`config.mk`:
```
export PLATFORM = ihp-sg13g2
export DESIGN_NAME = led_pattern_gen
export DESIGN_NICKNAME = d
export VERILOG_FILES = /design/src/rtl/led_pattern_pkg.sv /design/src/rtl/led_prescaler.sv /design/src/rtl/led_pattern_gen.sv
export SDC_FILE = /design/constraint.sdc
export NUM_CORES = 1
export LEC_CHECK = 0
export BUFFER_PORTS_ARGS = -buffer_cell sg13g2_buf_2
export CAP_MARGIN = 20
export CORE_MARGIN = 25
export CORE_UTILIZATION = 43
export CTS_BUF_LIST = sg13g2_buf_4 sg13g2_buf_8
export CTS_CLUSTER_SIZE = 5
export DETAILED_ROUTE_END_ITERATION = 10
export PLACE_DENSITY = 0.66
export SYNTH_ARGS = -nofsm -noshare
export SYNTH_HDL_FRONTEND = slang
export SYNTH_HIERARCHICAL = 1
export SYNTH_SLANG_ARGS = --single-unit
```
`constraint.sdc`:
```
create_clock -name clock -period 1.8 [get_ports clock]
set_input_delay 0.36 -clock clock [delete_from_list [all_inputs] [get_ports clock]]
set_output_delay 0.36 -clock clock [all_outputs]
set_load 0.02 [all_outputs]
```
`src/rtl/led_pattern_pkg.sv`:
```
// Shared constants for the LED pattern generator: mode encodings and the
// direction flag used by the bounce and fill patterns.
package led_pattern_pkg;

  // Pattern select encodings driven on the mode port
  localparam logic [1:0] MODE_ROL    = 2'b00;
  localparam logic [1:0] MODE_ROR    = 2'b01;
  localparam logic [1:0] MODE_BOUNCE = 2'b10;
  localparam logic [1:0] MODE_FILL   = 2'b11;

  // Direction flag: LEFT means moving up (bounce) or growing (fill),
  // RIGHT means moving down (bounce) or shrinking (fill).
  typedef enum logic {
    DIR_LEFT  = 1'b0,
    DIR_RIGHT = 1'b1
  } dir_t;

endpackage

```
`src/rtl/led_prescaler.sv`:
```
// Enable-gated prescaler: produces a one-cycle tick every divisor+1 enabled
// cycles. The >= compare means that lowering divisor below the running count
// fires on the very next enabled cycle instead of wrapping around.
module led_prescaler #(
  parameter int DIV_W = 24
) (
  input  logic             clock,
  input  logic             reset,
  input  logic             enable,
  input  logic             clear,
  input  logic [DIV_W-1:0] divisor,
  output logic             tick
);

  logic [DIV_W-1:0] count;

  // Tick is combinational so the pattern register sees it on the same edge
  // that clears the count.
  assign tick = enable && (count >= divisor);

  // Count enabled cycles; restart on tick, on load (clear) and on reset
  always_ff @(posedge clock) begin
    if (reset || clear) begin
      count <= '0;
    end else if (enable) begin
      if (tick) begin
        count <= '0;
      end else begin
        count <= count + DIV_W'(1);
      end
    end
  end

endmodule

```
`src/rtl/led_pattern_gen.sv`:
```
// LED pattern generator: rotate-left, rotate-right, bounce and fill patterns
// stepped by a prescaled tick. Load replaces the pattern at any time and wins
// over a simultaneous tick; reset wins over everything.
module led_pattern_gen #(
  parameter int WIDTH = 8,
  parameter int DIV_W = 24
) (
  input  logic             clock,
  input  logic             reset,
  input  logic             enable,
  input  logic [1:0]       mode,
  input  logic [DIV_W-1:0] divisor,
  input  logic             load,
  input  logic [WIDTH-1:0] load_value,
  output logic [WIDTH-1:0] diode,
  output logic             step
);

  import led_pattern_pkg::*;

  localparam logic [WIDTH-1:0] PAT_ONE   = WIDTH'(1);
  localparam logic [WIDTH-1:0] PAT_THREE = WIDTH'(3);

  logic             tick;
  logic [WIDTH-1:0] pat_nxt;
  dir_t             dir;
  dir_t             dir_nxt;

  // Rotate one position towards the MSB, wrapping the MSB into bit 0
  function automatic logic [WIDTH-1:0] rol1(input logic [WIDTH-1:0] v);
    return {v[WIDTH-2:0], v[WIDTH-1]};
  endfunction

  // Rotate one position towards the LSB, wrapping bit 0 into the MSB
  function automatic logic [WIDTH-1:0] ror1(input logic [WIDTH-1:0] v);
    return {v[0], v[WIDTH-1:1]};
  endfunction

  led_prescaler #(
    .DIV_W (DIV_W)
  ) u_prescaler (
    .clock   (clock),
    .reset   (reset),
    .enable  (enable),
    .clear   (load),
    .divisor (divisor),
    .tick    (tick)
  );

  // Next pattern and direction for the currently selected mode; only the
  // end bits steer bounce, so multi-bit patterns move as a block.
  always_comb begin
    pat_nxt = diode;
    dir_nxt = dir;
    case (mode)
      MODE_ROL: pat_nxt = rol1(diode);
      MODE_ROR: pat_nxt = ror1(diode);
      MODE_BOUNCE: begin
        if (dir == DIR_LEFT) begin
          if (diode[WIDTH-1]) begin
            pat_nxt = diode >> 1;
            dir_nxt = DIR_RIGHT;
          end else begin
            pat_nxt = diode << 1;
          end
        end else begin
          if (diode[0]) begin
            pat_nxt = diode << 1;
            dir_nxt = DIR_LEFT;
          end else begin
            pat_nxt = diode >> 1;
          end
        end
      end
      default: begin
        if (dir == DIR_LEFT) begin
          if (&diode) begin
            pat_nxt = diode >> 1;
            dir_nxt = DIR_RIGHT;
          end else begin
            pat_nxt = (diode << 1) | PAT_ONE;
          end
        end else begin
          if (diode == PAT_ONE) begin
            pat_nxt = PAT_THREE;
            dir_nxt = DIR_LEFT;
          end else begin
            pat_nxt = diode >> 1;
          end
        end
      end
    endcase
  end

  // Pattern, direction and step registers: reset, then load, then tick
  always_ff @(posedge clock) begin
    if (reset) begin
      diode <= PAT_ONE;
      dir   <= DIR_LEFT;
      step  <= 1'b0;
    end else if (load) begin
      diode <= load_value;
      dir   <= DIR_LEFT;
      step  <= 1'b0;
    end else if (tick) begin
      diode <= pat_nxt;
      dir   <= dir_nxt;
      step  <= 1'b1;
    end else begin
      step  <= 1'b0;
    end
  end

endmodule

```
`ihp-sg13g2_excerpts/config.mk`:
```
# From ihp-sg13g2/config.mk (excerpt)
# The design's config.mk overrides what is set with ?=.
export DONT_USE_CELLS += \
sg13g2_lgcp_1 \
sg13g2_sighold \
sg13g2_slgcp_1 \
sg13g2_dfrbp_2
export CORE_MARGIN ?= 17.5
export PLACE_DENSITY ?= 0.65
export MIN_ROUTING_LAYER    ?= Metal2
export MAX_ROUTING_LAYER    ?= Metal5
```
`ihp-sg13g2_excerpts/tech.lef`:
```
# From ihp-sg13g2/lef/sg13g2_tech.lef (excerpt)
LAYER Metal1
  TYPE ROUTING ;
  DIRECTION HORIZONTAL ;
  PITCH 0.42 ;
  WIDTH 0.16 ;
END Metal1
LAYER Metal2
  TYPE ROUTING ;
  DIRECTION VERTICAL ;
  PITCH 0.48 ;
  WIDTH 0.20 ;
END Metal2
LAYER Metal3
  TYPE ROUTING ;
  DIRECTION HORIZONTAL ;
  PITCH 0.42 ;
  WIDTH 0.20 ;
END Metal3
LAYER Metal4
  TYPE ROUTING ;
  DIRECTION VERTICAL ;
  PITCH 0.48 ;
  WIDTH 0.20 ;
END Metal4
LAYER Metal5
  TYPE ROUTING ;
  DIRECTION HORIZONTAL ;
  PITCH 0.42 ;
  WIDTH 0.20 ;
END Metal5
# From ihp-sg13g2/lef/sg13g2_stdcell.lef (excerpt)
SITE CoreSite
  CLASS CORE ;
  SIZE 0.48 BY 3.78 ;
END CoreSite
```
`ihp-sg13g2_excerpts/setRC.tcl`:
```
# From ihp-sg13g2/setRC.tcl (excerpt)
# kohm/um and pF/um, for estimates until the routed wires are extracted.
set_layer_rc -layer Metal2 -resistance 2.53519E-03 -capacitance 1.69121E-04
set_layer_rc -layer Metal3 -resistance 1.54329E-03 -capacitance 1.82832E-04
set_layer_rc -layer Metal4 -resistance 6.31424E-04 -capacitance 1.66454E-04
set_layer_rc -layer Metal5 -resistance 6.84051E-04 -capacitance 8.57431E-05
set_wire_rc -signal -resistance 2.07259E-03 -capacitance 1.73072E-04
set_wire_rc -clock -resistance 2.48603E-03 -capacitance 1.44812E-04
```
`ihp-sg13g2_excerpts/cells.lib`:
```
/* Excerpt of the cell library that the flow read, with its values unchanged. It holds, for a
   selection of cell families, the type with the most instances after synthesis. It also covers part
   of the worst setup path after synthesis. Delay tables are given for some arcs of that path, cut
   to the rows and columns near its slews and loads. Where several tables fit an arc's edges, the
   slowest sets its delay; tables that set no delay on this path are left out. Further tables are
   examples, with their first few index points only. Everything else is left out. */
/* ihp-sg13g2/lib/sg13g2_stdcell_typ_1p20V_25C.lib */
library (sg13g2_stdcell_typ_1p20V_25C) {
  delay_model : table_lookup;
  capacitive_load_unit (1,pf);
  leakage_power_unit : "1pW";
  time_unit : "1ns";
  voltage_unit : "1V";
  nom_temperature : 25;
  nom_voltage : 1.2;
  operating_conditions (sg13g2_stdcell_typ_1p20V_25C) {
    process : 1;
    temperature : 25;
    voltage : 1.2;
  }
  power_lut_template (POWER_7x7ds1) {
    variable_1 : input_transition_time;
    variable_2 : total_output_net_capacitance;
  }
  lu_table_template (TIMING_DELAY_7x7ds1) {
    variable_1 : input_net_transition;
    variable_2 : total_output_net_capacitance;
  }
  power_lut_template (passive_POWER_7x1ds1) {
    variable_1 : input_transition_time;
  }
  cell (sg13g2_a221oi_1) {
    area : 14.5152;
    pin (Y) {
      direction : "output";
      function : "!((A1*A2)+(B1*B2)+C1)";
      timing () {
        related_pin : "B2";
        timing_sense : negative_unate;
        timing_type : combinational;
        when : "(A1 * !A2 * B1 * !C1)";
        cell_fall (TIMING_DELAY_7x7ds1) {
          index_1 ("0.0186, 0.0966, 0.174");
          index_2 ("0.001, 0.0234");
          values ( \
            "0.0498867, 0.144557", \
            "0.0800068, 0.18212", \
            "0.100425, 0.214726" \
          );
        }
      }
    }
    pin (A1) {
      direction : "input";
      capacitance : 0.00296655;
      rise_capacitance : 0.00294125;
      fall_capacitance : 0.00299185;
    }
    pin (A2) {
      direction : "input";
      capacitance : 0.00300247;
      rise_capacitance : 0.00305076;
      fall_capacitance : 0.00295419;
    }
    pin (B1) {
      direction : "input";
      capacitance : 0.00292453;
      rise_capacitance : 0.00291621;
      fall_capacitance : 0.00293285;
    }
    pin (B2) {
      direction : "input";
      capacitance : 0.00302059;
      rise_capacitance : 0.00308525;
      fall_capacitance : 0.00295594;
    }
    pin (C1) {
      direction : "input";
      capacitance : 0.0028559;
      rise_capacitance : 0.00293337;
      fall_capacitance : 0.00277843;
    }
  }
  cell (sg13g2_buf_2) {
    area : 9.072;
    pin (X) {
      direction : "output";
      function : "A";
      timing () {
        related_pin : "A";
        timing_sense : positive_unate;
        timing_type : combinational;
        cell_rise (TIMING_DELAY_7x7ds1) {
          index_1 ("0.0186, 0.0966");
          index_2 ("0.001, 0.0468, 0.078");
          values ( \
            "0.0560683, 0.126202, 0.169967", \
            "0.0935084, 0.164723, 0.20844" \
          );
        }
      }
    }
    pin (A) {
      direction : "input";
      capacitance : 0.00261926;
      rise_capacitance : 0.002663;
      fall_capacitance : 0.00257552;
    }
  }
  cell (sg13g2_dfrbpq_1) {
    area : 48.9888;
    cell_leakage_power : 510.516;
    pin (Q) {
      direction : "output";
      function : "IQ";
    }
    pin (CLK) {
      direction : "input";
      capacitance : 0.00276968;
      rise_capacitance : 0.00296935;
      fall_capacitance : 0.00253673;
      internal_power () {
        rise_power (passive_POWER_7x1ds1) {
          index_1 ("0.0186, 0.0966");
          values ( \
            "0.0110468, 0.0106605" \
          );
        }
      }
    }
    pin (D) {
      direction : "input";
      capacitance : 0.00141962;
      rise_capacitance : 0.00140953;
      fall_capacitance : 0.00142972;
    }
    pin (RESET_B) {
      direction : "input";
      capacitance : 0.00508666;
      rise_capacitance : 0.00509659;
      fall_capacitance : 0.00507838;
    }
    ff (IQ,IQN) {
      clear : "RESET_B'";
      clocked_on : "CLK";
      next_state : "D";
    }
  }
  cell (sg13g2_nand2b_1) {
    area : 9.072;
    cell_leakage_power : 128.618;
    pin (Y) {
      direction : "output";
      function : "!(!A_N*B)";
    }
    pin (A_N) {
      direction : "input";
      capacitance : 0.00224218;
      rise_capacitance : 0.0022721;
      fall_capacitance : 0.00221226;
    }
    pin (B) {
      direction : "input";
      capacitance : 0.00302537;
      rise_capacitance : 0.00314371;
      fall_capacitance : 0.00290704;
    }
  }
  cell (sg13g2_nor2_1) {
    area : 7.2576;
    cell_leakage_power : 82.9235;
    pin (Y) {
      direction : "output";
      function : "!(A+B)";
      internal_power () {
        related_pin : "B";
        rise_power (POWER_7x7ds1) {
          index_1 ("0.0186, 0.0966, 0.174");
          index_2 ("0.001, 0.0234, 0.039");
          values ( \
            "0.00214703, 0.00254861, 0.00255102", \
            "0.00206685, 0.00230515, 0.00233929", \
            "0.00221496, 0.00228389, 0.00230219" \
          );
        }
      }
    }
    pin (A) {
      direction : "input";
      capacitance : 0.00304068;
      rise_capacitance : 0.00301218;
      fall_capacitance : 0.00306918;
    }
    pin (B) {
      direction : "input";
      capacitance : 0.00291906;
      rise_capacitance : 0.00299277;
      fall_capacitance : 0.00284534;
    }
  }
  cell (sg13g2_o21ai_1) {
    area : 9.072;
    pin (Y) {
      direction : "output";
      function : "!((A1+A2)*B1)";
      timing () {
        related_pin : "A2";
        timing_sense : negative_unate;
        timing_type : combinational;
        cell_rise (TIMING_DELAY_7x7ds1) {
          index_1 ("0.0966, 0.174, 0.3294");
          index_2 ("0.001, 0.0234");
          values ( \
            "0.0878974, 0.251992", \
            "0.108542, 0.286795", \
            "0.138326, 0.351492" \
          );
        }
      }
    }
    pin (A1) {
      direction : "input";
      capacitance : 0.00337155;
      rise_capacitance : 0.00346418;
      fall_capacitance : 0.00327892;
    }
    pin (A2) {
      direction : "input";
      capacitance : 0.0033406;
      rise_capacitance : 0.00352754;
      fall_capacitance : 0.00315366;
    }
    pin (B1) {
      direction : "input";
      capacitance : 0.00320963;
      rise_capacitance : 0.00329962;
      fall_capacitance : 0.00311964;
    }
  }
  cell (sg13g2_or3_1) {
    area : 12.7008;
    pin (X) {
      direction : "output";
      function : "(A+B+C)";
      timing () {
        related_pin : "C";
        timing_sense : positive_unate;
        timing_type : combinational;
        cell_rise (TIMING_DELAY_7x7ds1) {
          index_1 ("0.0966, 0.174");
          index_2 ("0.001, 0.0234");
          values ( \
            "0.0926472, 0.159668", \
            "0.11542, 0.183625" \
          );
        }
      }
    }
    pin (A) {
      direction : "input";
      capacitance : 0.00259423;
      rise_capacitance : 0.00260481;
      fall_capacitance : 0.00258366;
    }
    pin (B) {
      direction : "input";
      capacitance : 0.00252763;
      rise_capacitance : 0.00256438;
      fall_capacitance : 0.00249088;
    }
    pin (C) {
      direction : "input";
      capacitance : 0.00240308;
      rise_capacitance : 0.00249939;
      fall_capacitance : 0.00230678;
    }
  }
  cell (sg13g2_xor2_1) {
    area : 14.5152;
    pin (X) {
      direction : "output";
      function : "(A^B)";
      timing () {
        related_pin : "B";
        timing_sense : positive_unate;
        timing_type : combinational;
        when : "!A";
        cell_fall (TIMING_DELAY_7x7ds1) {
          index_1 ("0.0186, 0.0966");
          index_2 ("0.001, 0.0234, 0.039");
          values ( \
            "0.0809645, 0.141876, 0.177067", \
            "0.112178, 0.174534, 0.210026" \
          );
        }
      }
    }
    pin (A) {
      direction : "input";
      capacitance : 0.00574527;
      rise_capacitance : 0.00581365;
      fall_capacitance : 0.00567688;
    }
    pin (B) {
      direction : "input";
      capacitance : 0.00513561;
      rise_capacitance : 0.00521677;
      fall_capacitance : 0.00505445;
    }
  }
}
```
# Use of the excerpt's cells after synthesis
[synth_cells_by_type] cell="nor2_1" n=38 area_um2=275.8
[synth_cells_by_type] cell="dfrbpq_1" n=34 area_um2=1665.6
[synth_cells_by_type] cell="nand2b_1" n=27 area_um2=244.9
[synth_cells_by_type] cell="o21ai_1" n=21 area_um2=190.5
[synth_cells_by_type] cell="a221oi_1" n=13 area_um2=188.7
[synth_cells_by_type] cell="xor2_1" n=11 area_um2=159.7
[synth_cells_by_type] cell="or3_1" n=2 area_um2=25.4
[synth_cells_by_type] cell="buf_2" n=2 area_um2=18.1
[synth_cells_by_type] cell="types not in the excerpt (27)" n=194 area_um2=2042.9
[synth_cells_by_type] cell="all cells" n=342 area_um2=4811.6

# Cell delays on the worst setup path before layout
# Ideal clock, no wire load.
[synth_path_start] kind="input port to flip-flop" input_arrival_ns=0.3600
[synth_arcs] cell="xor2_1" pins="B->X" edges="fall->fall" input_transition_ns=0.0000 fanout=1 output_load_pF=0.0058 cell_delay_ns=0.0866
[synth_arcs] cell="nor4_2" pins="A->Y" edges="fall->rise" input_transition_ns=0.0610 fanout=2 output_load_pF=0.0066 cell_delay_ns=0.1587
[synth_arcs] cell="o21ai_1" pins="B1->Y" edges="rise->fall" input_transition_ns=0.1204 fanout=1 output_load_pF=0.0056 cell_delay_ns=0.0797
[synth_arcs] cell="nor4_2" pins="C->Y" edges="fall->rise" input_transition_ns=0.0620 fanout=1 output_load_pF=0.0031 cell_delay_ns=0.1172
[synth_arcs] cell="a221oi_1" pins="B2->Y" edges="rise->fall" input_transition_ns=0.0947 fanout=3 output_load_pF=0.0093 cell_delay_ns=0.1170
[synth_arcs] cell="o21ai_1" pins="A2->Y" edges="fall->rise" input_transition_ns=0.1002 fanout=1 output_load_pF=0.0026 cell_delay_ns=0.1005
[synth_arcs] cell="and2_1" pins="B->X" edges="rise->rise" input_transition_ns=0.0743 fanout=1 output_load_pF=0.0027 cell_delay_ns=0.0981
[synth_arcs] cell="buf_2" pins="A->X" edges="rise->rise" input_transition_ns=0.0264 fanout=8 output_load_pF=0.0247 cell_delay_ns=0.0962
[synth_arcs] cell="inv_1" pins="A->Y" edges="rise->fall" input_transition_ns=0.0612 fanout=7 output_load_pF=0.0203 cell_delay_ns=0.0880
[synth_arcs] cell="a221oi_1" pins="A2->Y" edges="fall->rise" input_transition_ns=0.0738 fanout=1 output_load_pF=0.0025 cell_delay_ns=0.1535
[synth_arcs] cell="or3_1" pins="C->X" edges="rise->rise" input_transition_ns=0.1019 fanout=1 output_load_pF=0.0033 cell_delay_ns=0.1011
[synth_arcs] cell="o21ai_1" pins="B1->Y" edges="rise->fall" input_transition_ns=0.0275 fanout=1 output_load_pF=0.0014 cell_delay_ns=0.0348
[synth_path_end] arrival_ns=1.5914 t_required_ns=1.6769 setup_slack_ns=0.0856

==> impl_results.md <==
* Outcome: completed
* Syn Std Cell Area at 4812 um^2
* WL Metal4 at 404 um
* Layout area overhead at 18.10%
* Initial DRT Pass Iterations at 5
* Yosys warns at 4
* PwrDens at 283.7 nW/um^2
* Post-CTS Hold Buffers at 0
* HP Class: primary input to flip-flop
* Initial Util at 0.4485
* Kind of critical path: flip-flop to flip-flop
* Netlist cell types at 35
* Share of cells above drive strength 1 at 0.1626
* Initial antenna violation count at 0
* Vias per inst at 5.655
* Min-delay src: reset
* Port buffer count at 46
* Tcrit/Tclk final at 0.9245
* Mean area per synthesized cell at 14.07 um^2
* Filler instances at 688
* Worst r2r src: u_prescaler/count[2]
* Taps Inserted at 0
* Simple-Gate Fraction of Synth Area at 0.3556
* Clock period minus worst slack at 1.664 ns
* Metal2 wire length at 5021 um
* # diodes at 0
* Clock-pin transition on the worst setup and hold timing paths at 0.04 ns
* Peak Freq at 600.9 MHz
* Critical Path AT at 1.76 ns
* Critical Path RT at 1.90 ns
* Initial DRC count at 186
* Largest family of logic cells by synthesized area: simple AND/OR/NAND/NOR gates
* Clock sink total at 34
* Chip width at 155.8 um
* Crit. Startpoint: u_prescaler/count[2]
* Core area at 10,730 um^2
* Nets@finish at 489
* Syn Inst Count at 342
* Die ar. at 24,270 um^2
* Post-CTS Repair Setup Buffers at 0
* Worst Setup End Kind: flip-flop
* Critical path startpoint category: flip-flop
* Unrepaired setup endpoints after global routing: no
* DR WL/cell at 21.58 um
* Post-synthesis compound-gate area fraction at 0.1350
* Flops & latches, synth at 34
* R2R Path End: diode[3]
* Peak fanout along the critical path at 5
* Final hold violation count at 0
* Vias in the first global route at 2,644
* Max VDD drop at 0.001918 V
* Clock Tree Buf Depth at 2
* Dpl ws at -0.07274 ns
* All-layer global routing usage at 0.05841
* First-pass GRT wire length at 16,040 um
* Xor and xnor area share after synthesis at 0.08748
* Final Slew Violations at 0
* Max-fanout violation count at 0
* Grt ovf at 0
* Design Power at 1.612 mW
* Post-route ant nets at 0
* # DRC at 0
* Die Span Y at 155.8 um
* R2r worst-path depth at 12
* Register area share after synthesis at 0.3462
* Mux contribution to synthesized area at 0
* DR vias at 2,573
* Slew headroom at 0.8953
* Max cap viols at 0
* Site Rows at 27
* Root Driver: buf_4
* Reg2reg setup slack at 0.14 ns
* Routed wl Metal3 at 4393 um
* Cts bufs inserted at 9
* Crit path setup slack, layout at 0.1359 ns
* Leak at 324.5 nW
* Synth Flop Type: dfrbpq_1
* CP endpoint: diode[3]
* TritonCTS clock tree: built
* Worst skew pair latency at 0.22 ns
* Max Clock Skew at 0.005523 ns
* Final setup fails at 0
* Largest net degree at the start of global routing at 9
* I/O Pins at 47
* Routed WL at 9819 um
* Worst-Margin Slew at 0.2626 ns
* H-tree depth at 3
* RD Place Congestion at 0.5074
* Final HPWL from detailed placement at 7966 um
critical path, cell delays in order, from the launching register on:
cell,delay (ns)
dfrbpq_1,0.20
nand2b_1,0.11
a21oi_1,0.09
a22oi_1,0.06
or4_1,0.19
a221oi_1,0.20
o21ai_1,0.09
and2_1,0.11
inv_1,0.08
buf_2,0.12
nand3_1,0.10
a21o_1,0.14
o21ai_1,0.03
power breakdown:
part	internal, mW	switching (mW)
combinational	0.0877	0.0967
sequential	1.03	0.0110
clock	0.193	0.192
total	1.31	0.300
through the flow:
step | hold slack (ns) | instance area (um^2) | utilization | TNS (ns) | instances
3_3_place_gp | 0.3401 | 5514 | 0.5140 | -0.2669 | 440
3_5_place_dp | 0.3396 | 5514 | 0.5140 | -0.3954 | 440
2_1_floorplan | 0.3107 | 5044 | - | 0 | 374
6_report | 0.3148 | 5683 | 0.5297 | 0 | 455
4_1_cts | 0.3088 | 5677 | 0.5292 | 0 | 455
5_1_grt | 0.3057 | 5683 | 0.5297 | 0 | 455
sequential cells by signal, indices dropped and copies added (netlist names):
register	flops
diode	8
u_prescaler/count	24
dir	1
step	1
logic make-up (layout without fill, tap and decap cells):
logic type	after synthesis	in the layout
simple gates	183	183
other cells	2	34
xor+xnor	29	29
flops	34	34
buf+inv	35	116
compound gates	59	59
synth_stat cells, types with 6 or more instances:
library cell / instances / area, um^2
nor2_1: 38 / 275.8
nand2_1: 17 / 123.4
nand3_1: 17 / 154.2
a21oi_1: 11 / 99.79
and2_1: 6 / 54.43
nor2b_1: 21 / 190.5
xnor2_1: 18 / 261.3
xor2_1: 11 / 159.7
o21ai_1: 21 / 190.5
nor4_1: 7 / 76.20
nor3_1: 9 / 81.65
a221oi_1: 13 / 188.7
a21o_1: 10 / 127.0
nand4_1: 11 / 119.8
or2_1: 7 / 63.50
dfrbpq_1: 34 / 1666
nand3b_1: 7 / 88.91
nand2b_1: 27 / 244.9
inv_1: 22 / 119.8
routing by layer:
metal	share of wire	up-vias	track usage
Metal1	-	1394	-
Metal2	0.51	1112	0.1429
Metal3	0.45	67	0.09487
Metal4	0.041	0	0.001325
Metal5	0	-	0
how the worst min path moves through the flow:
stage               slack [ns]                    to  cells after the start
CTS                       0.31              diode[1]                      2
global placement          0.34  u_prescaler/count[0]                      2
floorplan                 0.31  u_prescaler/count[0]                      2
detailed placement        0.34  u_prescaler/count[0]                      2
global route              0.31              diode[1]                      2
finish                    0.31              diode[1]                      2
placed cells by master (no fill, tap or decap), drive strengths merged, types with 13 or more instances in the layout:
cell,n
inv,28
nor2,40
tiehi,34
xnor2,18
a221oi,13
nand2b,27
nand2,17
nor2b,23
buf,88
nand3,17
o21ai,21
dfrbpq,34
final cells by class:
| cell class | instances | area (um^2) | share of cell area |
|---|---|---|---|
| flip-flops and latches | 34 | 1666 | 0.2931 |
| clock inverters | 6 | 32.66 | 0.005747 |
| repair buffers | 79 | 700.4 | 0.1232 |
| clock buffers | 9 | 130.6 | 0.02299 |
| multi-input cells | 271 | 2785 | 0.4901 |
| inverters | 22 | 121.6 | 0.02139 |
| tie cells | 34 | 246.8 | 0.04342 |
repair_timing:
action / CTS / global route
endpoints found under the setup margin: 0 / 5
hold endpoints to repair: 0 / 0
gates resized for setup: 0 / 2
(Power assumes the default switching activity.)
